[src/rtl/morra_pkg.sv]
// Shared types for the parametrised morra cinese match controller.
package morra_pkg;

    typedef enum logic [1:0] {MV_NONE, MV_SASSO, MV_CARTA, MV_FORBICE} move_t;
    typedef enum logic [1:0] {M_NONE, M_P1, M_P2, M_TIE} manche_t;
    typedef enum logic [1:0] {P_NONE, P_P1, P_P2, P_DRAW} partita_t;
    typedef enum logic [1:0] {S_IDLE, S_PLAY, S_END} state_t;

    // Winner of the previous valid round and the move it won with.
    typedef struct packed {
        manche_t who;
        move_t   mv;
    } last_win_t;

    function automatic logic beats(input move_t a, input move_t b);
        return (a == MV_CARTA   && b == MV_SASSO)   ||
               (a == MV_SASSO   && b == MV_FORBICE) ||
               (a == MV_FORBICE && b == MV_CARTA);
    endfunction

endpackage

[src/rtl/morra_cinese_param_judge.sv]
// Combinational round judge: move pair -> {valid, result}.
// With NO_REPEAT_EN the previous winner may not replay its winning move.
module morra_judge
    import morra_pkg::*;
(
    input  move_t     p1_i,
    input  move_t     p2_i,
`ifdef NO_REPEAT_EN
    input  last_win_t forbid_i,
`endif
    output logic      valid_o,
    output manche_t   result_o
);

    always_comb begin
        valid_o  = 1'b1;
        result_o = M_NONE;
        if (p1_i == MV_NONE || p2_i == MV_NONE) begin
            valid_o = 1'b0;
`ifdef NO_REPEAT_EN
        end else if ((forbid_i.who == M_P1 && p1_i == forbid_i.mv) ||
                     (forbid_i.who == M_P2 && p2_i == forbid_i.mv)) begin
            valid_o = 1'b0;
`endif
        end else if (p1_i == p2_i) begin
            result_o = M_TIE;
        end else if (beats(p1_i, p2_i)) begin
            result_o = M_P1;
        end else begin
            result_o = M_P2;
        end
    end

endmodule

[src/rtl/morra_cinese_param.sv]
// Morra cinese match controller: configurable round limit, lead-based early end.
// Optional NO_REPEAT_EN forbids a round winner from replaying its winning move.
module morra_cinese_param
    import morra_pkg::*;
#(
    parameter int MIN_MANCHE = 4,
    parameter int CFG_W      = 4,
    parameter int LEAD       = 2,
    parameter int CNT_W      = 5
) (
    input  logic       clk,
    input  logic       rst_n,
    input  logic       INIZIO,
    input  logic [1:0] PRIMO,
    input  logic [1:0] SECONDO,
    output logic [1:0] MANCHE,
    output logic [1:0] PARTITA
);

    state_t             state_q, state_d;
    logic [CNT_W-1:0]   max_r_q, max_r_d;
    logic [CNT_W-1:0]   played_q, played_d;
    logic [CNT_W-1:0]   w1_q, w1_d;
    logic [CNT_W-1:0]   w2_q, w2_d;
    manche_t            manche_q, manche_d;
    partita_t           partita_q, partita_d;

    logic [CFG_W-1:0]   cfg;
    logic [CNT_W-1:0]   diff_c;
    logic               valid;
    manche_t            result;

    assign cfg = {PRIMO, SECONDO};

`ifdef NO_REPEAT_EN
    last_win_t last_q, last_d;
`endif

    morra_judge u_judge (
        .p1_i     (move_t'(PRIMO)),
        .p2_i     (move_t'(SECONDO)),
`ifdef NO_REPEAT_EN
        .forbid_i (last_q),
`endif
        .valid_o  (valid),
        .result_o (result)
    );

    // NOTE: every _d gets a default before the case so no path leaves it unassigned (no latches).
    always_comb begin
        state_d   = state_q;
        max_r_d   = max_r_q;
        played_d  = played_q;
        w1_d      = w1_q;
        w2_d      = w2_q;
        manche_d  = manche_q;
        partita_d = partita_q;
        diff_c    = '0;
`ifdef NO_REPEAT_EN
        last_d    = last_q;
`endif

        if (INIZIO) begin
            // Restart from any state; wins over judging in PLAY.
            state_d   = S_PLAY;
            max_r_d   = CNT_W'(MIN_MANCHE) + CNT_W'(cfg);
            played_d  = '0;
            w1_d      = '0;
            w2_d      = '0;
            manche_d  = M_NONE;
            partita_d = P_NONE;
`ifdef NO_REPEAT_EN
            last_d    = '0;
`endif
        end else if (state_q == S_PLAY) begin
            manche_d = result;
            if (valid) begin
                played_d = played_q + CNT_W'(1);
                if (result == M_P1) w1_d = w1_q + CNT_W'(1);
                if (result == M_P2) w2_d = w2_q + CNT_W'(1);
            end
`ifdef NO_REPEAT_EN
            if (valid && (result == M_P1 || result == M_P2)) begin
                last_d.who = result;
                last_d.mv  = (result == M_P1) ? move_t'(PRIMO) : move_t'(SECONDO);
            end else begin
                last_d = '0;
            end
`endif
            diff_c = (w1_d >= w2_d) ? (w1_d - w2_d) : (w2_d - w1_d);
            if (played_d >= CNT_W'(MIN_MANCHE) && diff_c >= CNT_W'(LEAD)) begin
                partita_d = (w1_d > w2_d) ? P_P1 : P_P2;
                state_d   = S_END;
            end else if (played_d == max_r_q) begin
                partita_d = (w1_d > w2_d) ? P_P1 :
                            (w2_d > w1_d) ? P_P2 : P_DRAW;
                state_d   = S_END;
            end
        end else if (state_q == S_IDLE) begin
            manche_d = M_NONE;
        end
    end

    // NOTE: sequential state uses non-blocking assignments only.
    always_ff @(posedge clk or negedge rst_n) begin
        if (!rst_n) begin
            state_q   <= S_IDLE;
            max_r_q   <= '0;
            played_q  <= '0;
            w1_q      <= '0;
            w2_q      <= '0;
            manche_q  <= M_NONE;
            partita_q <= P_NONE;
`ifdef NO_REPEAT_EN
            last_q    <= '0;
`endif
        end else begin
            state_q   <= state_d;
            max_r_q   <= max_r_d;
            played_q  <= played_d;
            w1_q      <= w1_d;
            w2_q      <= w2_d;
            manche_q  <= manche_d;
            partita_q <= partita_d;
`ifdef NO_REPEAT_EN
            last_q    <= last_d;
`endif
        end
    end

    assign MANCHE  = manche_q;
    assign PARTITA = partita_q;

endmodule

[config.mk]
export PLATFORM = asap7
export DESIGN_NAME = morra_cinese_param
export DESIGN_NICKNAME = d
export VERILOG_FILES = /design/src/rtl/morra_pkg.sv /design/src/rtl/morra_cinese_param_judge.sv /design/src/rtl/morra_cinese_param.sv
export SDC_FILE = /design/constraint.sdc
export NUM_CORES = 1
export LEC_CHECK = 0
export BUFFER_PORTS_ARGS = -buffer_cell BUFx2_ASAP7_75t_R
export CAP_MARGIN = 15
export CORE_ASPECT_RATIO = 1.4
export CORE_MARGIN = 2.5
export CORE_UTILIZATION = 45
export CORNER = BC
export CTS_CLUSTER_SIZE = 20
export DETAILED_ROUTE_END_ITERATION = 8
export SYNTH_ARGS = -nofsm -noshare
export SYNTH_HDL_FRONTEND = slang
export SYNTH_SLANG_ARGS = --single-unit
export TNS_END_PERCENT = 1
[constraint.sdc]
# times in ps, capacitances in fF
create_clock -name clk -period 369 [get_ports clk]
set_input_delay 36.9 -clock clk [delete_from_list [all_inputs] [get_ports clk]]
set_output_delay 36.9 -clock clk [all_outputs]
set_load 2 [all_outputs]
[asap7_excerpts/config.mk]
# Some lines of asap7/config.mk
# The design's config.mk overrides what is set with ?=.
export DONT_USE_CELLS          = *x1p*_ASAP7* *xp*_ASAP7*
export DONT_USE_CELLS          += SDF* ICG*
export IO_PLACER_H             ?= M4
export IO_PLACER_V             ?= M5
export MIN_ROUTING_LAYER       ?= M2
export MIN_CLK_ROUTING_LAYER   ?= M4
export MAX_ROUTING_LAYER       ?= M7
[asap7_excerpts/tech.lef]
# Some lines of asap7/lef/asap7_tech_1x_201209.lef
LAYER M1
  TYPE ROUTING ;
  DIRECTION VERTICAL ;
  PITCH 0.036 ;
  WIDTH 0.018 ;
END M1
LAYER M2
  TYPE ROUTING ;
  DIRECTION HORIZONTAL ;
  WIDTH 0.018 ;
  PITCH 0.045 0.036 ;
END M2
LAYER M3
  TYPE ROUTING ;
  DIRECTION VERTICAL ;
  PITCH 0.036 ;
  WIDTH 0.018 ;
END M3
LAYER M4
  TYPE ROUTING ;
  DIRECTION HORIZONTAL ;
  PITCH 0.048 ;
  WIDTH 0.024 ;
END M4
LAYER M5
  TYPE ROUTING ;
  DIRECTION VERTICAL ;
  PITCH 0.048 ;
  WIDTH 0.024 ;
END M5
LAYER M6
  TYPE ROUTING ;
  DIRECTION HORIZONTAL ;
  PITCH 0.064 ;
  WIDTH 0.032 ;
END M6
LAYER M7
  TYPE ROUTING ;
  DIRECTION VERTICAL ;
  PITCH 0.064 ;
  WIDTH 0.032 ;
  TYPE ROUTING ;
  DIRECTION VERTICAL ;
END M7
# Some lines of asap7/lef/asap7sc7p5t_28_R_1x_220121a.lef
SITE asap7sc7p5t
  CLASS CORE ;
  SIZE 0.054 BY 0.270 ;
END asap7sc7p5t
[asap7_excerpts/setRC.tcl]
# Some lines of asap7/setRC.tcl
# kohm/um and fF/um, for estimates until the routed wires are extracted.
set_layer_rc -layer M2 -resistance 4.62311E-02 -capacitance 1.84542E-01
set_layer_rc -layer M3 -resistance 3.63251E-02 -capacitance 1.53955E-01
set_layer_rc -layer M4 -resistance 2.03083E-02 -capacitance 1.89434E-01
set_layer_rc -layer M5 -resistance 1.93005E-02 -capacitance 1.71593E-01
set_layer_rc -layer M6 -resistance 1.18619E-02 -capacitance 1.76146E-01
set_layer_rc -layer M7 -resistance 1.25311E-02 -capacitance 1.47030E-01
set_wire_rc -signal -resistance 3.23151E-02 -capacitance 1.73323E-01
set_wire_rc -clock -resistance 5.13971E-02 -capacitance 1.44549E-01
[asap7_excerpts/cells.lib]
/* An excerpt, not the whole library; the values are those that the flow read. It holds, for a
   selection of cell families, the type with the most total area after synthesis of run 1. It also
   covers part of the worst setup path after synthesis of run 1. Delay tables are given for some
   arcs of that path, cut to the rows and columns near its slews and loads. Where several tables fit
   an arc's edges, the slowest sets its delay; tables that set no delay on this path are left out.
   The other tables are samples, cut to their first index points. Units and nominal conditions, the
   same in each file, are given once. Other cells, attributes and tables are omitted. */
/* asap7/lib/NLDM/asap7sc7p5t_INVBUF_RVT_FF_nldm_220122.lib.gz */
library (asap7sc7p5t_INVBUF_RVT_FF_nldm_211120) {
  delay_model : table_lookup;
  capacitive_load_unit (1,ff);
  leakage_power_unit : "1pW";
  time_unit : "1ps";
  voltage_unit : "1V";
  nom_temperature : 0;
  nom_voltage : 0.77;
  operating_conditions (PVT_0P77V_0C) {
    process : 1;
    temperature : 0;
    voltage : 0.77;
  }
  lu_table_template (delay_template_7x7_x1) {
    variable_1 : input_net_transition;
    variable_2 : total_output_net_capacitance;
  }
  cell (BUFx6f_ASAP7_75t_R) {
    area : 0.1458;
    pin (Y) {
      direction : output;
      function : "A";
      timing () {
        related_pin : "A";
        timing_sense : positive_unate;
        timing_type : combinational;
        cell_rise (delay_template_7x7_x1) {
          index_1 ("5, 10");
          index_2 ("2.88, 5.76, 11.52");
          values ( \
            "11.1796, 12.8783, 15.8158", \
            "12.7552, 14.4453, 17.3573" \
          );
        }
      }
    }
    pin (A) {
      direction : input;
      capacitance : 1.33316;
    }
  }
}
/* asap7/lib/NLDM/asap7sc7p5t_OA_RVT_FF_nldm_211120.lib.gz */
library (asap7sc7p5t_OA_RVT_FF_nldm_211120) {
  lu_table_template (delay_template_7x7_x1) {
    variable_1 : input_net_transition;
    variable_2 : total_output_net_capacitance;
  }
  cell (OA31x2_ASAP7_75t_R) {
    area : 0.2187;
    pin (Y) {
      direction : output;
      function : "(A1 * B1) + (A2 * B1) + (A3 * B1)";
      timing () {
        related_pin : "A3";
        timing_sense : positive_unate;
        timing_type : combinational;
        cell_rise (delay_template_7x7_x1) {
          index_1 ("10, 20, 40");
          index_2 ("2.88, 5.76");
          values ( \
            "22.3431, 26.8892", \
            "25.1474, 29.6834", \
            "29.5638, 34.2378" \
          );
        }
      }
    }
    pin (A1) {
      direction : input;
      capacitance : 0.976859;
    }
    pin (A2) {
      direction : input;
      capacitance : 0.981166;
    }
    pin (A3) {
      direction : input;
      capacitance : 1.15869;
    }
    pin (B1) {
      direction : input;
      capacitance : 0.556164;
    }
  }
}
/* asap7/lib/NLDM/asap7sc7p5t_SIMPLE_RVT_FF_nldm_211120.lib.gz */
library (asap7sc7p5t_SIMPLE_RVT_FF_nldm_250407) {
  lu_table_template (delay_template_7x7) {
    variable_1 : input_net_transition;
    variable_2 : total_output_net_capacitance;
  }
  cell (AND3x1_ASAP7_75t_R) {
    area : 0.08748;
    pin (Y) {
      direction : output;
      function : "(A * B * C)";
      timing () {
        related_pin : "C";
        timing_sense : positive_unate;
        timing_type : combinational;
        cell_rise (delay_template_7x7) {
          index_1 ("5, 10");
          index_2 ("1.44, 2.88, 5.76");
          values ( \
            "19.7394, 24.1915, 32.1907", \
            "20.4043, 24.8589, 32.8505" \
          );
        }
      }
    }
    pin (A) {
      direction : input;
      capacitance : 0.653322;
    }
    pin (B) {
      direction : input;
      capacitance : 0.612447;
    }
    pin (C) {
      direction : input;
      capacitance : 0.645417;
    }
  }
  cell (FAx1_ASAP7_75t_R) {
    area : 0.20412;
    pin (CON) {
      direction : output;
      function : "(!A * !B) + (!A * !CI) + (!B * !CI)";
      timing () {
        related_pin : "B";
        timing_sense : negative_unate;
        timing_type : combinational;
        when : "(A * !CI)";
        cell_fall (delay_template_7x7) {
          index_1 ("5, 10, 20");
          index_2 ("1.44, 2.88, 5.76");
          values ( \
            "15.2073, 21.0889, 32.6636", \
            "16.6264, 22.5406, 34.1489", \
            "19.5495, 25.5166, 37.1757" \
          );
        }
      }
    }
    pin (SN) {
      direction : output;
      function : "(A * B * !CI) + (A * !B * CI) + (!A * B * CI) + (!A * !B * !CI)";
    }
    pin (A) {
      direction : input;
      capacitance : 2.04328;
    }
    pin (B) {
      direction : input;
      capacitance : 2.24198;
    }
    pin (CI) {
      direction : input;
      capacitance : 1.65129;
    }
  }
  cell (MAJx2_ASAP7_75t_R) {
    area : 0.13122;
    pin (Y) {
      direction : output;
      function : "(A * B) + (A * C) + (B * C)";
      timing () {
        related_pin : "C";
        timing_sense : positive_unate;
        timing_type : combinational;
        when : "(!A * B)";
        cell_fall (delay_template_7x7) {
          index_1 ("5, 10");
          index_2 ("1.44, 2.88, 5.76");
          values ( \
            "19.4787, 22.0238, 26.22", \
            "20.8327, 23.3755, 27.5774" \
          );
        }
      }
    }
    pin (A) {
      direction : input;
      capacitance : 0.660089;
    }
    pin (B) {
      direction : input;
      capacitance : 1.2507;
    }
    pin (C) {
      direction : input;
      capacitance : 1.07706;
    }
  }
  cell (NOR2x1_ASAP7_75t_R) {
    area : 0.08748;
    cell_leakage_power : 45.8729;
    leakage_power () {
      value : 45.8729;
    }
    pin (Y) {
      direction : output;
      function : "(!A * !B)";
    }
    pin (A) {
      direction : input;
      capacitance : 1.08944;
    }
    pin (B) {
      direction : input;
      capacitance : 1.10419;
    }
  }
  cell (OR2x2_ASAP7_75t_R) {
    area : 0.08748;
    pin (Y) {
      direction : output;
      function : "(A) + (B)";
      timing () {
        related_pin : "B";
        timing_sense : positive_unate;
        timing_type : combinational;
        cell_rise (delay_template_7x7) {
          index_1 ("10, 20");
          index_2 ("1.44, 2.88");
          values ( \
            "15.043, 17.3886", \
            "17.8193, 20.1622" \
          );
        }
      }
    }
    pin (A) {
      direction : input;
      capacitance : 0.574119;
    }
    pin (B) {
      direction : input;
      capacitance : 0.572042;
    }
  }
  cell (XNOR2x2_ASAP7_75t_R) {
    area : 0.16038;
    cell_leakage_power : 154.365;
    leakage_power () {
      value : 154.365;
    }
    pin (Y) {
      direction : output;
      function : "(A * B) + (!A * !B)";
    }
    pin (A) {
      direction : input;
      capacitance : 1.08224;
    }
    pin (B) {
      direction : input;
      capacitance : 1.01434;
    }
  }
  cell (XOR2x1_ASAP7_75t_R) {
    area : 0.17496;
    pin (Y) {
      direction : output;
      function : "(A * !B) + (!A * B)";
      timing () {
        related_pin : "B";
        timing_sense : positive_unate;
        timing_type : combinational;
        when : "!A";
        cell_fall (delay_template_7x7) {
          index_1 ("10, 20");
          index_2 ("0.72, 1.44, 2.88");
          values ( \
            "17.2023, 18.6277, 20.9969", \
            "20.2538, 21.6601, 24.0273" \
          );
        }
      }
    }
    pin (A) {
      direction : input;
      capacitance : 1.70045;
    }
    pin (B) {
      direction : input;
      capacitance : 1.69692;
    }
  }
}
/* asap7/lib/NLDM/asap7sc7p5t_SEQ_RVT_FF_nldm_220123.lib */
library (asap7sc7p5t_SEQ_RVT_FF_nldm_220123) {
  power_lut_template (passive_power_template_7x1) {
    variable_1 : input_transition_time;
  }
  cell (DFFASRHQNx1_ASAP7_75t_R) {
    area : 0.37908;
    leakage_power () {
      value : 190.671;
    }
    pin (QN) {
      direction : output;
      function : "IQN";
    }
    pin (CLK) {
      direction : input;
      capacitance : 0.503152;
      internal_power () {
        when : "(!D * !RESETN * !SETN * !QN)";
        rise_power (passive_power_template_7x1) {
          index_1 ("5, 10, 20");
          values ( \
            "0.3345, 0.32966, 0.324972" \
          );
        }
      }
    }
    pin (D) {
      direction : input;
      capacitance : 0.623429;
    }
    pin (RESETN) {
      direction : input;
      capacitance : 0.802909;
    }
    pin (SETN) {
      direction : input;
      capacitance : 1.16446;
    }
    ff (IQN,IQNN) {
      clear : "!SETN";
      clocked_on : "CLK";
      next_state : "!D";
      preset : "!RESETN";
    }
  }
}
======== Word level (Yosys, flattened, before mapping) ========
Cells that the tools add are included.
W data, S select, Z words.
cells by class
  add/subtract/negate cells ............... 6
  multipliers ............................. 0
  divide/modulo/power cells ............... 0
  order comparisons ....................... 5
  equality and inequality tests ........... 11
  shift-type cells ........................ 0
  multiplexer cells ....................... 35
  bitwise logic cells ..................... 0
  reduce and logical (&&, ||, !) cells .... 14
operators by type and width
  kind                   number
  $mux W5                18
  $mux W2                16
  $add A5 B1 Y5 const B  3
  $eq A2 B2 Y1 const B   5
  $gt A5 B5 Y1           2
  $sub A5 B5 Y5          2
  $eq A2 B1 Y1 const B   4
  $logic_not A2 Y1       3
  $reduce_bool A3 Y1     2
  $add A3 B4 Y5 const A  1
  $eq A5 B5 Y1           1
  $ge A5 B2 Y1 const B   1
  $ge A5 B3 Y1 const B   1
  $ge A5 B5 Y1           1
  $logic_and A1 B1 Y1    4
  $logic_or A1 B1 Y1     3
  $eq A2 B2 Y1           1
  $reduce_and A2 Y1      1
  $reduce_bool A2 Y1     1
  $mux W1                1
word-level totals
  register bits after elaboration ......... 26
  bits in latches ......................... 0
  memory bits (writable) .................. 0
  ROM bits ................................ 0
  input port bits ......................... 7
  logic and storage cells ................. 78
  memories ................................ 0

======== Logic depth before layout (Yosys ltp) ========
Gate-level depths: netlist of run 1.
  depth after elaboration ................. 19
  gate-level depth with buffers ........... 14

======== Hierarchy ========
From an unflattened synthesis of run 1, not the netlist that was laid out.
second synthesis, totals
  cell total of the unflattened synthesis .. 213
  area total of the unflattened synthesis .. 29.554 um2
by module, submodules not included
  module              times used  cells each  area an instance (um2)  seq. area each (um2)
  morra_cinese_param  1           199         28.241                  9.856
  morra_judge         1           14          1.312                   0.000

======== Worst setup path after synthesis of run 1 ========
OpenSTA, ideal clock, no wires.
  path kind ............................... input-to-reg
  from .................................... input port PRIMO[1]
  to ...................................... register state_q[0]
  arrival ................................. 307.7 ps
  setup slack ............................. 55.4 ps
  stages on the path ...................... 13
  buffers on the path ..................... 2
  path through ............................ BUFx6f -> AND2x2 -> AND3x1 -> OA31x2 -> OR2x2 -> BUFx3 -> FAx1 -> MAJx2 -> MAJx2 -> XOR2x1 -> AND5x1 -> OR4x1 -> OA211x2
on the way
  word-level cells in the longest chain between the ends .. 19
ends and longest elaborated chain
  what                                           line                                                source
  start: declaration                             morra_cinese_param.sv:14                            input logic [1:0] PRIMO,
  $eq A2 B2 Y1 or $eq A2 B1 Y1 (tied branches)   morra_pkg.sv:16, morra_pkg.sv:17
  $logic_and A1 B1 Y1 (on tied branches)         morra_pkg.sv:16, morra_pkg.sv:17
  $logic_or A1 B1 Y1                             morra_pkg.sv:16                                     return (a == MV_CARTA && b == MV_SASSO) ||
  $logic_or A1 B1 Y1                             morra_pkg.sv:17                                     (a == MV_SASSO && b == MV_FORBICE) ||
  $mux W2                                        morra_cinese_param_judge.sv:27                      end else if (beats(p1_i, p2_i)) begin
  $mux W2                                        morra_cinese_param_judge.sv:25                      end else if (p1_i == p2_i) begin
  $mux W2                                        morra_cinese_param_judge.sv:18                      if (p1_i == MV_NONE || p2_i == MV_NONE) begin
  $eq A2 B2 Y1 or $eq A2 B1 Y1 (tied branches)   morra_cinese_param.sv:80, morra_cinese_param.sv:79
  [... 3 more ...]                               n/a
  $mux W5                                        morra_cinese_param.sv:63                            if (INIZIO) begin
  $sub A5 B5 Y5 or $ge A5 B5 Y1 (tied branches)  morra_cinese_param.sv:90                            diff_c = (w1_d >= w2_d) ? (w1_d - w2_d) : (w2_d - w1_d);
  $mux W5                                        morra_cinese_param.sv:90
  $ge A5 B2 Y1                                   morra_cinese_param.sv:91                            if (played_d >= CNT_W'(MIN_MANCHE) && diff_c >= CNT_W'(LEAD)) begin
  $logic_and A1 B1 Y1                            morra_cinese_param.sv:91
  $mux W2                                        morra_cinese_param.sv:91
  $mux W2                                        morra_cinese_param.sv:75                            end else if (state_q == S_PLAY) begin
  $mux W2                                        morra_cinese_param.sv:63
  end signal: assignment                         morra_cinese_param.sv:118                           state_q <= state_d;
  end: declaration                               morra_cinese_param.sv:20                            state_t state_q, state_d;
Parallel ways exist; a longest one is shown, timed or not. The select of a mux whose other input is x is not followed.
A chain may end at the register's enable or synchronous reset.

======== Worst setup path in the final report of run 1 ========
  from .................................... register w2_q[0]
  to ...................................... register partita_q[0], in the netlist PARTITA[0]
on the way
  word-level cells in the longest chain between the ends .. 12
ends and longest elaborated chain
  what                                            line                                                source
  start: declaration                              morra_cinese_param.sv:24                            logic [CNT_W-1:0] w2_q, w2_d;
  start signal: assignment                        morra_cinese_param.sv:122                           w2_q <= w2_d;
  $add A5 B1 Y5                                   morra_cinese_param.sv:80                            if (result == M_P2) w2_d = w2_q + CNT_W'(1);
  $mux W5                                         morra_cinese_param.sv:80
  $mux W5 (*)                                     morra_cinese_param.sv:77                            if (valid) begin
  $mux W5 (*)                                     morra_cinese_param.sv:75
  $mux W5 (*)                                     morra_cinese_param.sv:63
  $sub A5 B5 Y5 (tied with other cells)           morra_cinese_param.sv:90
  $mux W5 or $mux W1 (tied branches)              morra_cinese_param.sv:90, morra_cinese_param.sv:96
  $ge A5 B2 Y1 or $mux W2 (tied branches)         morra_cinese_param.sv:91, morra_cinese_param.sv:95
  $logic_and A1 B1 Y1 or $mux W2 (tied branches)  morra_cinese_param.sv:91, morra_cinese_param.sv:94
  $mux W2                                         morra_cinese_param.sv:91
  $mux W2                                         morra_cinese_param.sv:75
  $mux W2                                         morra_cinese_param.sv:63
  end signal: assignment                          morra_cinese_param.sv:124                           partita_q <= partita_d;
  end: declaration                                morra_cinese_param.sv:26                            partita_t partita_q, partita_d;
Mark *: on every way between the ends. The rest lies on a longest branch, timed or not. The select of a mux whose other input is x is not followed.

======== The excerpt's cells in the synthesized netlist of run 1 ========
cells by type
  library cell                   number  total area (um2)
  DFFASRHQNx1                    26      9.856
  XNOR2x2                        21      3.368
  NOR2x1                         17      1.487
  AND3x1                         13      1.137
  XOR2x1                         4       0.700
  MAJx2                          5       0.656
  OA31x2                         3       0.656
  BUFx6f                         4       0.583
  FAx1                           2       0.408
  OR2x2                          4       0.350
  types not in the excerpt (37)  173     17.190
  total                          272     36.392

======== Worst setup path after synthesis of run 1, arc by arc ========
OpenSTA, ideal clock, no wires.
start of the path
  path kind ............................... input-to-reg
  arrival at the input port ............... 36.9 ps
arcs
  library cell  timing arc  edge in and out  input transition (ps)  load capacitance (fF)  arc delay (ps)
  BUFx6f        A -> Y      rise -> rise     0.0                    7.03                   12.0
  AND2x2        A -> Y      rise -> rise     10.4                   1.89                   16.5
  AND3x1        C -> Y      rise -> rise     9.7                    2.95                   25.0
  OA31x2        A3 -> Y     rise -> rise     21.9                   4.84                   28.7
  OR2x2         B -> Y      rise -> rise     19.6                   0.69                   16.5
  BUFx3         A -> Y      rise -> rise     6.1                    5.34                   16.1
  FAx1          B -> CON    rise -> fall     13.8                   1.74                   19.0
  MAJx2         A -> Y      fall -> fall     29.6                   1.08                   25.1
  MAJx2         C -> Y      fall -> fall     8.4                    3.33                   23.6
  XOR2x1        B -> Y      fall -> fall     13.5                   0.51                   17.9
  AND5x1        D -> Y      fall -> fall     9.5                    1.22                   19.2
  OR4x1         C -> Y      fall -> fall     9.4                    0.44                   24.7
  OA211x2       C -> Y      fall -> fall     8.8                    0.62                   26.6
at the end point
  arrival ................................. 307.7 ps
  data required time ...................... 363.1 ps
  setup slack ............................. 55.4 ps

==> results of run 1 <==
critical path, delay by kind of cell (launching register included):
kind,cells,cell delay (ps)
adder cells (fa/ha/maj),3,68
XOR/XNOR,1,15
AO/OA/AOI/OAI,1,18
buffers and inverters,1,8
AND/OR/NAND/NOR,6,142
flip-flops,1,65
layout make-up:
class | instances | share of cell area
Tie cell | 26 | 0.0288
Clock inverter | 1 | 0.00185
Sequential cell | 26 | 0.250
Inverter | 30 | 0.0340
Clock buffer | 3 | 0.00554
Tap cell | 76 | 0.0561
Multi-Input combinational cell | 202 | 0.603
Timing Repair Buffer | 11 | 0.0207
routing by layer:
layer / track usage / share of wire / routed length [um]
M7: 0 / 0 / 0
M6: 0 / 0 / 0
M5: 0.00710 / 0.011 / 8
M4: 0.0103 / 0.065 / 47
M3: 0.101 / 0.54 / 393
M2: 0.0940 / 0.38 / 277
cell usage in the layout (no fill, tap or decap), drive strengths merged, types with 11 or more instances in the layout:
| cell type | count |
|---|---|
| TIEHI | 26 |
| AO21 | 15 |
| OR3 | 17 |
| OA21 | 13 |
| INV | 31 |
| DFFASRHQN | 26 |
| XNOR2 | 23 |
| NAND2 | 11 |
| NOR2 | 19 |
| BUF | 14 |
| AND3 | 14 |
| AND2 | 11 |
stage by stage:
stage,utilization,instances
2_1_floorplan,-,297
3_3_place_gp,0.505,371
3_5_place_dp,0.505,371
4_1_cts,0.509,375
5_1_grt,0.509,375
6_report,0.509,375
power by group through the flow:
stage	clock network [mW]	registers, mW	logic (mW)
final	0.0488	0.103	0.157
after global routing	0.0539	0.104	0.165
after CTS	0.0509	0.103	0.158
after detailed placement	0	0.105	0.158
after global placement	0	0.105	0.158
after floorplan	0	0.102	0.143
flip-flops by register name (all words and copies together), names as in the netlist:
register,count
max_r_q,5
played_q,5
PARTITA,2
w1_q,5
MANCHE,2
state_q,2
w2_q,5
worst paths after layout:
kind / start / endpoint
max: w2_q[0] / PARTITA[0]
min: rst_n / played_q[3]
max reg2reg: w2_q[0] / PARTITA[0]
min reg2reg: max_r_q[3] / max_r_q[3]
max in group asynchronous: rst_n / w1_q[2]
min in group clk: SECONDO[0] / max_r_q[0]
cells by family (layout without fill, tap and decap cells):
| family | count (synthesis) | after routing | share of synthesized area |
|---|---|---|---|
| DFF | 26 | 26 | 0.271 |
| AOI/OAI and AO/OA | 74 | 74 | 0.253 |
| xor gates and xnor gates | 30 | 30 | 0.135 |
| adders and majority gates | 7 | 7 | 0.0292 |
| buffers and inverters | 43 | 45 | 0.0733 |
| and+or+nand+nor | 91 | 91 | 0.238 |
| other | 1 | 26 | 0.00120 |
==> results.json, run 1 <==
{
  "synth_seq_cells": 26,
  "antennaDiodeCount": 0,
  "switchingPower_mw": 0.132,
  "finalInstanceArea_um2": 39.5,
  "tightest_slew_ps": 92.1,
  "cts_hold_repair.buffers": 0,
  "grt_overflow": 0,
  "period_needed_ps": 331,
  "whs_ps": 4.48,
  "die_x_um": 12.6,
  "post-route-drc-count": 0,
  "die_area_um2": 197,
  "critical_path_class": "reg2reg",
  "synth_top_area_frac": 0.271,
  "peakVddDrop_uv": 2240,
  "hpwl_um": 568,
  "worstPathRequired_ps": 396,
  "initial_utilization": 0.469,
  "setup_viol": 0,
  "placed_area_um2": 39.2,
  "power.clock.fraction": 0.158,
  "nNetsFinal": 309,
  "synthFlopType": "DFFASRHQNx1",
  "p_total_mw": 0.309,
  "post_cts_resized": 0,
  "core_area_um2": 77.6,
  "rsz0062_at_grt": "false",
  "p_leak_nw": 22.5,
  "cts-buffers-inserted": 3,
  "seq_area_um2": 9.86,
  "min_period_over_period": 0.898,
  "synth_largest_area_cell": "DFFASRHQNx1",
  "drtPass1Iterations": 4,
  "cts.sinks": 26,
  "worst_r2r_path_depth": 12,
  "p_per_area_nw_per_um2": 7820,
  "drive_gt1_frac": 0.338,
  "io_pins": 11,
  "cts_tree": "built",
  "cts_root_buf": "BUFx2",
  "wl_um": 726,
  "grt_use_total": 0.0444,
  "routabilityCongestion": 0.574,
  "grt_pass1_vias": 2299,
  "cts_setup_buffers": 0,
  "drtIter0Drc": 115,
  "cp.arrival_ps": 358,
  "p_comb_frac": 0.509,
  "post_synth.cell_area_avg_um2": 0.134,
  "worst_setup_path_end_kind": "flop",
  "synth_commonest_cells": "29 x INVx1, 26 x DFFASRHQNx1, 21 x XNOR2x2",
  "synth_area_um2": 36.4,
  "multiInputGateArea_um2": 23.8,
  "setup_ws_ps": 37.7,
  "status": "finished, final reports clean",
  "synthToLayoutAreaGrowth_pct": 8.49,
  "via_per_inst": 6.71,
  "grt_pass1_wl_mm": 1.16,
  "p_seq_frac": 0.333,
  "syn_inst": 272,
  "antenna_left": 0,
  "startpoint_type": "flop",
  "dieHeight_um": 15.6,
  "yosysMostFrequentCell": "INVx1",
  "dpl_worst_slack_ps": 29.8,
  "drv_cap": 0,
  "clock_latency_ps": 40,
  "swShare": 0.428,
  "crit_chain": "NOR2x1 > AND5x1 > NOR2x2 > NAND2x2 > INVx3 > FAx1 > MAJx2 > MAJx2 > XOR2x1 > AND5x1 > OR4x1 > AO32x1",
  "r2r_slack_ps": 38,
  "ys_types": 47,
  "finalClockSkew_ps": 3.63,
  "synth_top_cells_by_area": "DFFASRHQNx1 27%, XNOR2x2 9.3%, NOR2x1 4.1%",
  "worstPathMaxFanout": 7,
  "cp_slowest_stage_delay_ps": 65,
  "fin_setup_tns_ps": 0,
  "p_int_mw": 0.177,
  "max_freq_mhz": 3020,
  "cp_slowest_cell": "DFFASRHQNx1",
  "drv_slew": 0,
  "cts_buffer_depth": 2,
  "io_buffer_count": 10,
  "hp-class": "in2async",
  "synthArstFlopShare": 1.00,
  "vias": 2515,
  "yosys_warnings": 1,
  "yosysSeqAreaShare": 0.271,
  "routedWlPerCell_um": 1.94,
  "hold_viol": 0,
  "clk_pin_slew_ps": 36,
  "htreeDepth": 1,
  "max_slew_margin": 0.712,
  "grt_max_degree": 27,
  "nFillCells": 438,
  "num_rows": 38
}
Power figures use the tool's default switching activity.
==> inputs of run 2 (changes only) <==
--- a/config.mk
+++ b/config.mk
@@ -7,7 +7,6 @@
 export LEC_CHECK = 0
 export BUFFER_PORTS_ARGS = -buffer_cell BUFx2_ASAP7_75t_R
 export CAP_MARGIN = 15
-export CORE_ASPECT_RATIO = 1.4
 export CORE_MARGIN = 2.5
 export CORE_UTILIZATION = 45
 export CORNER = BC
==> run 2 against run 1 <==
Against the previous run:
- sequential cell count did not move
- utilization fell by 0.069 points
- global-route usage fell by 0.063 points
- register-to-register slack improved by 16 ps
- critical endpoint unchanged
- largest cell class unchanged
==> results.json, run 2 (synthesis results as in run 1) <==
{
  "routedWlPerCell_um": 1.95,
  "multiInputGateArea_um2": 23.8,
  "crit_chain": "NOR2x1 > AND5x1 > NOR2x2 > NAND2x2 > INVx3 > FAx1 > MAJx2 > MAJx2 > XOR2x1 > AND5x1 > OR4x1 > AO32x1",
  "tightest_slew_ps": 91.3,
  "core_area_um2": 77.0,
  "io_pins": 11,
  "startpoint_type": "flop",
  "post-route-drc-count": 0,
  "clk_pin_slew_ps": 36,
  "vias": 2548,
  "cp-startpoint": "w2_q[0]",
  "grt_pass1_vias": 2246,
  "cts_buffer_depth": 2,
  "post_cts_resized": 0,
  "via_per_inst": 7.02,
  "p_total_mw": 0.308,
  "grt_pass1_wl_mm": 1.14,
  "drtPass1Iterations": 6,
  "final_cell_mix": "29 x INVx1, 26 x DFFASRHQNx1, 26 x TIEHIx1",
  "fin_setup_tns_ps": 0,
  "period_needed_ps": 316,
  "initial_utilization": 0.473,
  "clock_latency_ps": 39,
  "wl_um": 707,
  "cp_slowest_stage_delay_ps": 50,
  "reg2reg_from": "w2_q[0]",
  "worstPathMaxFanout": 6,
  "finalClockSkew_ps": 4.01,
  "hpwl_um": 562,
  "io_buffer_count": 10,
  "routabilityCongestion": 0.576,
  "final_common_cell": "INVx1",
  "grt_use_total": 0.0438,
  "cp.arrival_ps": 344,
  "worst_setup_path_end_kind": "flop",
  "worstPathRequired_ps": 397,
  "die_x_um": 14.0,
  "cts_tree": "built",
  "max_freq_mhz": 3170,
  "drv_cap": 0,
  "cts_setup_buffers": 0,
  "whs_ps": 2.80,
  "peakVddDrop_uv": 1830,
  "fin_cells": 363,
  "num_rows": 32,
  "fin_util": 0.508,
  "drv_slew": 0,
  "hold_viol": 0,
  "p_leak_nw": 22.5,
  "p_per_area_nw_per_um2": 7880,
  "nFillCells": 431,
  "drtIter0Drc": 117,
  "status": "finished, final reports clean",
  "cts_root_buf": "BUFx2",
  "drive_gt1_frac": 0.338,
  "antennaDiodeCount": 0,
  "dieHeight_um": 14.0,
  "critical_path_class": "reg2reg",
  "antenna_left": 0,
  "min_period_over_period": 0.856,
  "setup_viol": 0,
  "cts-buffers-inserted": 3,
  "nNetsFinal": 309,
  "grt_overflow": 0,
  "die_area_um2": 196,
  "cp_slowest_cell": "DFFASRHQNx1",
  "max_slew_margin": 0.715,
  "htreeDepth": 1,
  "seq_area_um2": 9.86,
  "dpl.cell_count": 359,
  "synthToLayoutAreaGrowth_pct": 7.53,
  "rsz0062_at_grt": "false",
  "cts_hold_repair.buffers": 0,
  "grt_max_degree": 27,
  "hp-class": "in2async",
  "cts.sinks": 26
}
run 2: cell counts in the layout (fill, tap and decap cells not counted):
No cell type changed its count.
run 2: worst paths after layout:
path | endpoint | cells past startpoint | slack [ps]
worst max-delay path | PARTITA[0] | 12 | 53
worst min-delay path | played_q[0] | 1 | 3
worst max register to register | PARTITA[0] | 12 | 53
worst min register to register | max_r_q[3] | 1 | 44
max in group asynchronous | PARTITA[1] | 1 | 340
min in group clk | max_r_q[0] | 2 | 20
run 2: through the flow:
step / worst slack, ps / cell area [um2]
after floorplan: 55.4 / 37.5
after global placement: 32.5 / 38.8
after detailed placement: 31.3 / 38.8
after CTS: 54.2 / 39.1
after global routing: 42.5 / 39.1
final: 53.2 / 39.1
run 2: where the power goes:
| group | switching, mW | total (mW) | internal (mW) | leakage [nW] |
|---|---|---|---|---|
| sequential | 0.0124 | 0.102 | 0.0894 | 2.77 |
| clock | 0.0354 | 0.0483 | 0.0129 | 0.179 |
| combinational | 0.0831 | 0.158 | 0.0752 | 19.6 |
| total | 0.131 | 0.308 | 0.177 | 22.5 |
run 2: cell type report:
cell class,instances,area share
flip-flops and latches,26,0.252
clock inverters,1,0.00186
well taps,64,0.0477
multi-input cells,202,0.609
clock buffers,3,0.00559
repair buffers,11,0.0209
tie cells,26,0.0291
inverters,30,0.0343
run 2: worst max-delay path, delay by kind of cell, from the launching register on:
| kind | cells | cell delay (ps) |
|---|---|---|
| AO/OA/AOI/OAI | 1 | 19 |
| flip-flops | 1 | 50 |
| AND/OR/NAND/NOR | 6 | 142 |
| adder cells (fa/ha/maj) | 3 | 68 |
| buffers and inverters | 1 | 8 |
| XOR/XNOR | 1 | 16 |
run 2: metal layers:
metal  vias up  wire length (um)  GRT usage
M7           -                 0          0
M6           0                 0          0
M5           0                 7    0.00636
M4           5                56     0.0121
M3         111               365     0.0917
M2        1457               277      0.100
M1         975                 -          -
==> inputs of run 3 (changes only) <==
--- a/config.mk
+++ b/config.mk
@@ -5,13 +5,13 @@
 export SDC_FILE = /design/constraint.sdc
 export NUM_CORES = 1
 export LEC_CHECK = 0
-export BUFFER_PORTS_ARGS = -buffer_cell BUFx2_ASAP7_75t_R
 export CAP_MARGIN = 15
 export CORE_MARGIN = 2.5
 export CORE_UTILIZATION = 45
 export CORNER = BC
 export CTS_CLUSTER_SIZE = 20
 export DETAILED_ROUTE_END_ITERATION = 8
+export DONT_BUFFER_PORTS = 1
 export SYNTH_ARGS = -nofsm -noshare
 export SYNTH_HDL_FRONTEND = slang
 export SYNTH_SLANG_ARGS = --single-unit
==> run 3 against run 2 <==
Against the previous run:
- global-route usage grew 0.082 points
- critical endpoint unchanged
- register-to-register slack lost 15 ps
- non-clock buffer count shrank 1
- worst setup slack lost 15 ps
- sequential share of layout area grew 0.056 points
- clock skew grew 0.15 ps
- utilization shrank 0.11 points
- first-iteration DRC count shrank 47%
- largest power group unchanged
- final cell count shrank 0.28%
- cell area shrank 0.22%
==> results.json, run 3 (synthesis results as in run 1) <==
{
  "status": "finished, final reports clean",
  "via_per_inst": 7.00,
  "p_per_area_nw_per_um2": 7750,
  "peakVddDrop_uv": 2620,
  "die_x_um": 14.0,
  "cp_slowest_cell": "DFFASRHQNx1",
  "finalInstanceArea_um2": 39.0,
  "seq_area_um2": 9.86,
  "p_comb_frac": 0.499,
  "cts_root_buf": "BUFx2",
  "initial_utilization": 0.473,
  "dieHeight_um": 14.0,
  "p_leak_nw": 22.4,
  "num_rows": 32,
  "max_slew_margin": 0.733,
  "final_common_cell": "INVx1",
  "min_period_over_period": 0.896,
  "period_needed_ps": 331,
  "fin_setup_tns_ps": 0,
  "critPathTopFamily": "simple AND/OR/NAND/NOR gates",
  "io_buffer_count": 0,
  "hpwl_um": 549,
  "final_cell_mix": "29 x INVx1, 26 x DFFASRHQNx1, 26 x TIEHIx1",
  "cts_tree": "built",
  "wl_um": 731,
  "fin_util": 0.507,
  "drive_gt1_frac": 0.336,
  "critical_path_class": "reg2reg",
  "worstPathMaxFanout": 7,
  "synthToLayoutAreaGrowth_pct": 7.29,
  "cts.sinks": 26,
  "cts_buffer_depth": 2,
  "startpoint_type": "flop",
  "cp_slowest_stage_delay_ps": 65,
  "worst_setup_path_end_kind": "flop",
  "nNetsFinal": 308,
  "routedWlPerCell_um": 2.02,
  "setup_viol": 0,
  "hp-class": "in2async",
  "die_area_um2": 196,
  "clock_latency_ps": 39,
  "cts_setup_buffers": 0,
  "drv_slew": 0,
  "rsz0062_at_grt": "false",
  "p_seq_frac": 0.339,
  "routabilityCongestion": 0.568,
  "grt_overflow": 0,
  "dpl_worst_slack_ps": 44.2,
  "grt_max_degree": 27,
  "clk_pin_slew_ps": 36,
  "power.clock.fraction": 0.162,
  "switchingPower_mw": 0.128,
  "tightest_slew_ps": 85.6,
  "vias": 2533,
  "post-route-drc-count": 0,
  "drtIter0Drc": 62,
  "antennaDiodeCount": 0,
  "p_int_mw": 0.174,
  "drv_cap": 0,
  "worst_r2r_path_depth": 12,
  "finalClockSkew_ps": 4.16,
  "setup_ws_ps": 38.3,
  "nFillCells": 438,
  "antenna_left": 0,
  "io_pins": 11,
  "max_freq_mhz": 3020,
  "cp.arrival_ps": 360,
  "swShare": 0.423,
  "p_total_mw": 0.303,
  "multiInputGateArea_um2": 23.8,
  "grt_pass1_vias": 2257,
  "worstPathRequired_ps": 398,
  "cp.depth": 12,
  "crit_buf_inv": 1,
  "core_area_um2": 77.0,
  "htreeDepth": 1,
  "grt_use_total": 0.0446,
  "cts-buffers-inserted": 3,
  "grt_pass1_wl_mm": 1.15,
  "hold_viol": 0,
  "crit_chain": "NOR2x1 > AND5x1 > NOR2x2 > NAND2x2 > INVx3 > FAx1 > MAJx2 > MAJx2 > XOR2x1 > AND5x1 > OR4x1 > AO32x1",
  "placed_area_um2": 38.0,
  "drtPass1Iterations": 2
}
==> run 3: cell types whose count changed in the layout (fill, tap and decap cells not counted), sizes merged <==
cell and change:
BUF -1
==> run 3: stage by stage <==
step                      hold WS, ps  cells
after floorplan                  20.0    297
after global placement           21.0    348
after detailed placement         21.0    348
after CTS                       0.214    358
after global routing             4.67    362
final                            5.98    362
==> run 3: repair_timing <==
action,in CTS,in global routing
resized for setup,0,0
hold endpoints to repair,30,3
hold buffers,6,4
==> run 3: cell type report <==
type	instances	share of cell area
sequential	26	0.252
timing repair buffer	10	0.0187
inverter	30	0.0344
tap	64	0.0478
tie	26	0.0291
multi-input combinational	202	0.610
clock buffer	3	0.00560
clock inverter	1	0.00187
==> run 3: power by group through the flow <==
stage / logic, mW / clock network (mW) / registers, mW
floorplan: 0.143 / 0 / 0.102
detailed placement: 0.146 / 0 / 0.105
CTS: 0.150 / 0.0500 / 0.103
global placement: 0.145 / 0 / 0.105
finish: 0.151 / 0.0491 / 0.103
global route: 0.158 / 0.0542 / 0.104
==> run 3: path summary, 6_finish.rpt <==
kind	startpoint	slack [ps]	end
max in group asynchronous	rst_n	344	w2_q[3]
hold / removal	rst_n	6	played_q[3]
setup reg to reg	w2_q[0]	38	PARTITA[0]
min in group clk	INIZIO	8	state_q[1]
hold reg to reg	w2_q[4]	44	w2_q[4]
setup / recovery	w2_q[0]	38	PARTITA[0]
==> run 3: metal layers <==
metal / track usage / wire length [um] / vias to the layer above
M2: 0.0983 / 298 / 1460
M1: - / - / 975
M5: 0.00595 / 7 / 0
M4: 0.0143 / 50 / 9
M6: 0 / 0 / 0
M7: 0 / 0 / -
M3: 0.0956 / 375 / 89
==> run 3: worst reg2reg max path, stage delays in order, from the launching register on <==
cell         delay (ps)
DFFASRHQNx1          65
NOR2x1               16
AND5x1               44
NOR2x2               20
NAND2x2              17
INVx3                 9
FAx1                 22
MAJx2                25
MAJx2                22
XOR2x1               16
AND5x1               32
OR4x1                16
AO32x1               19
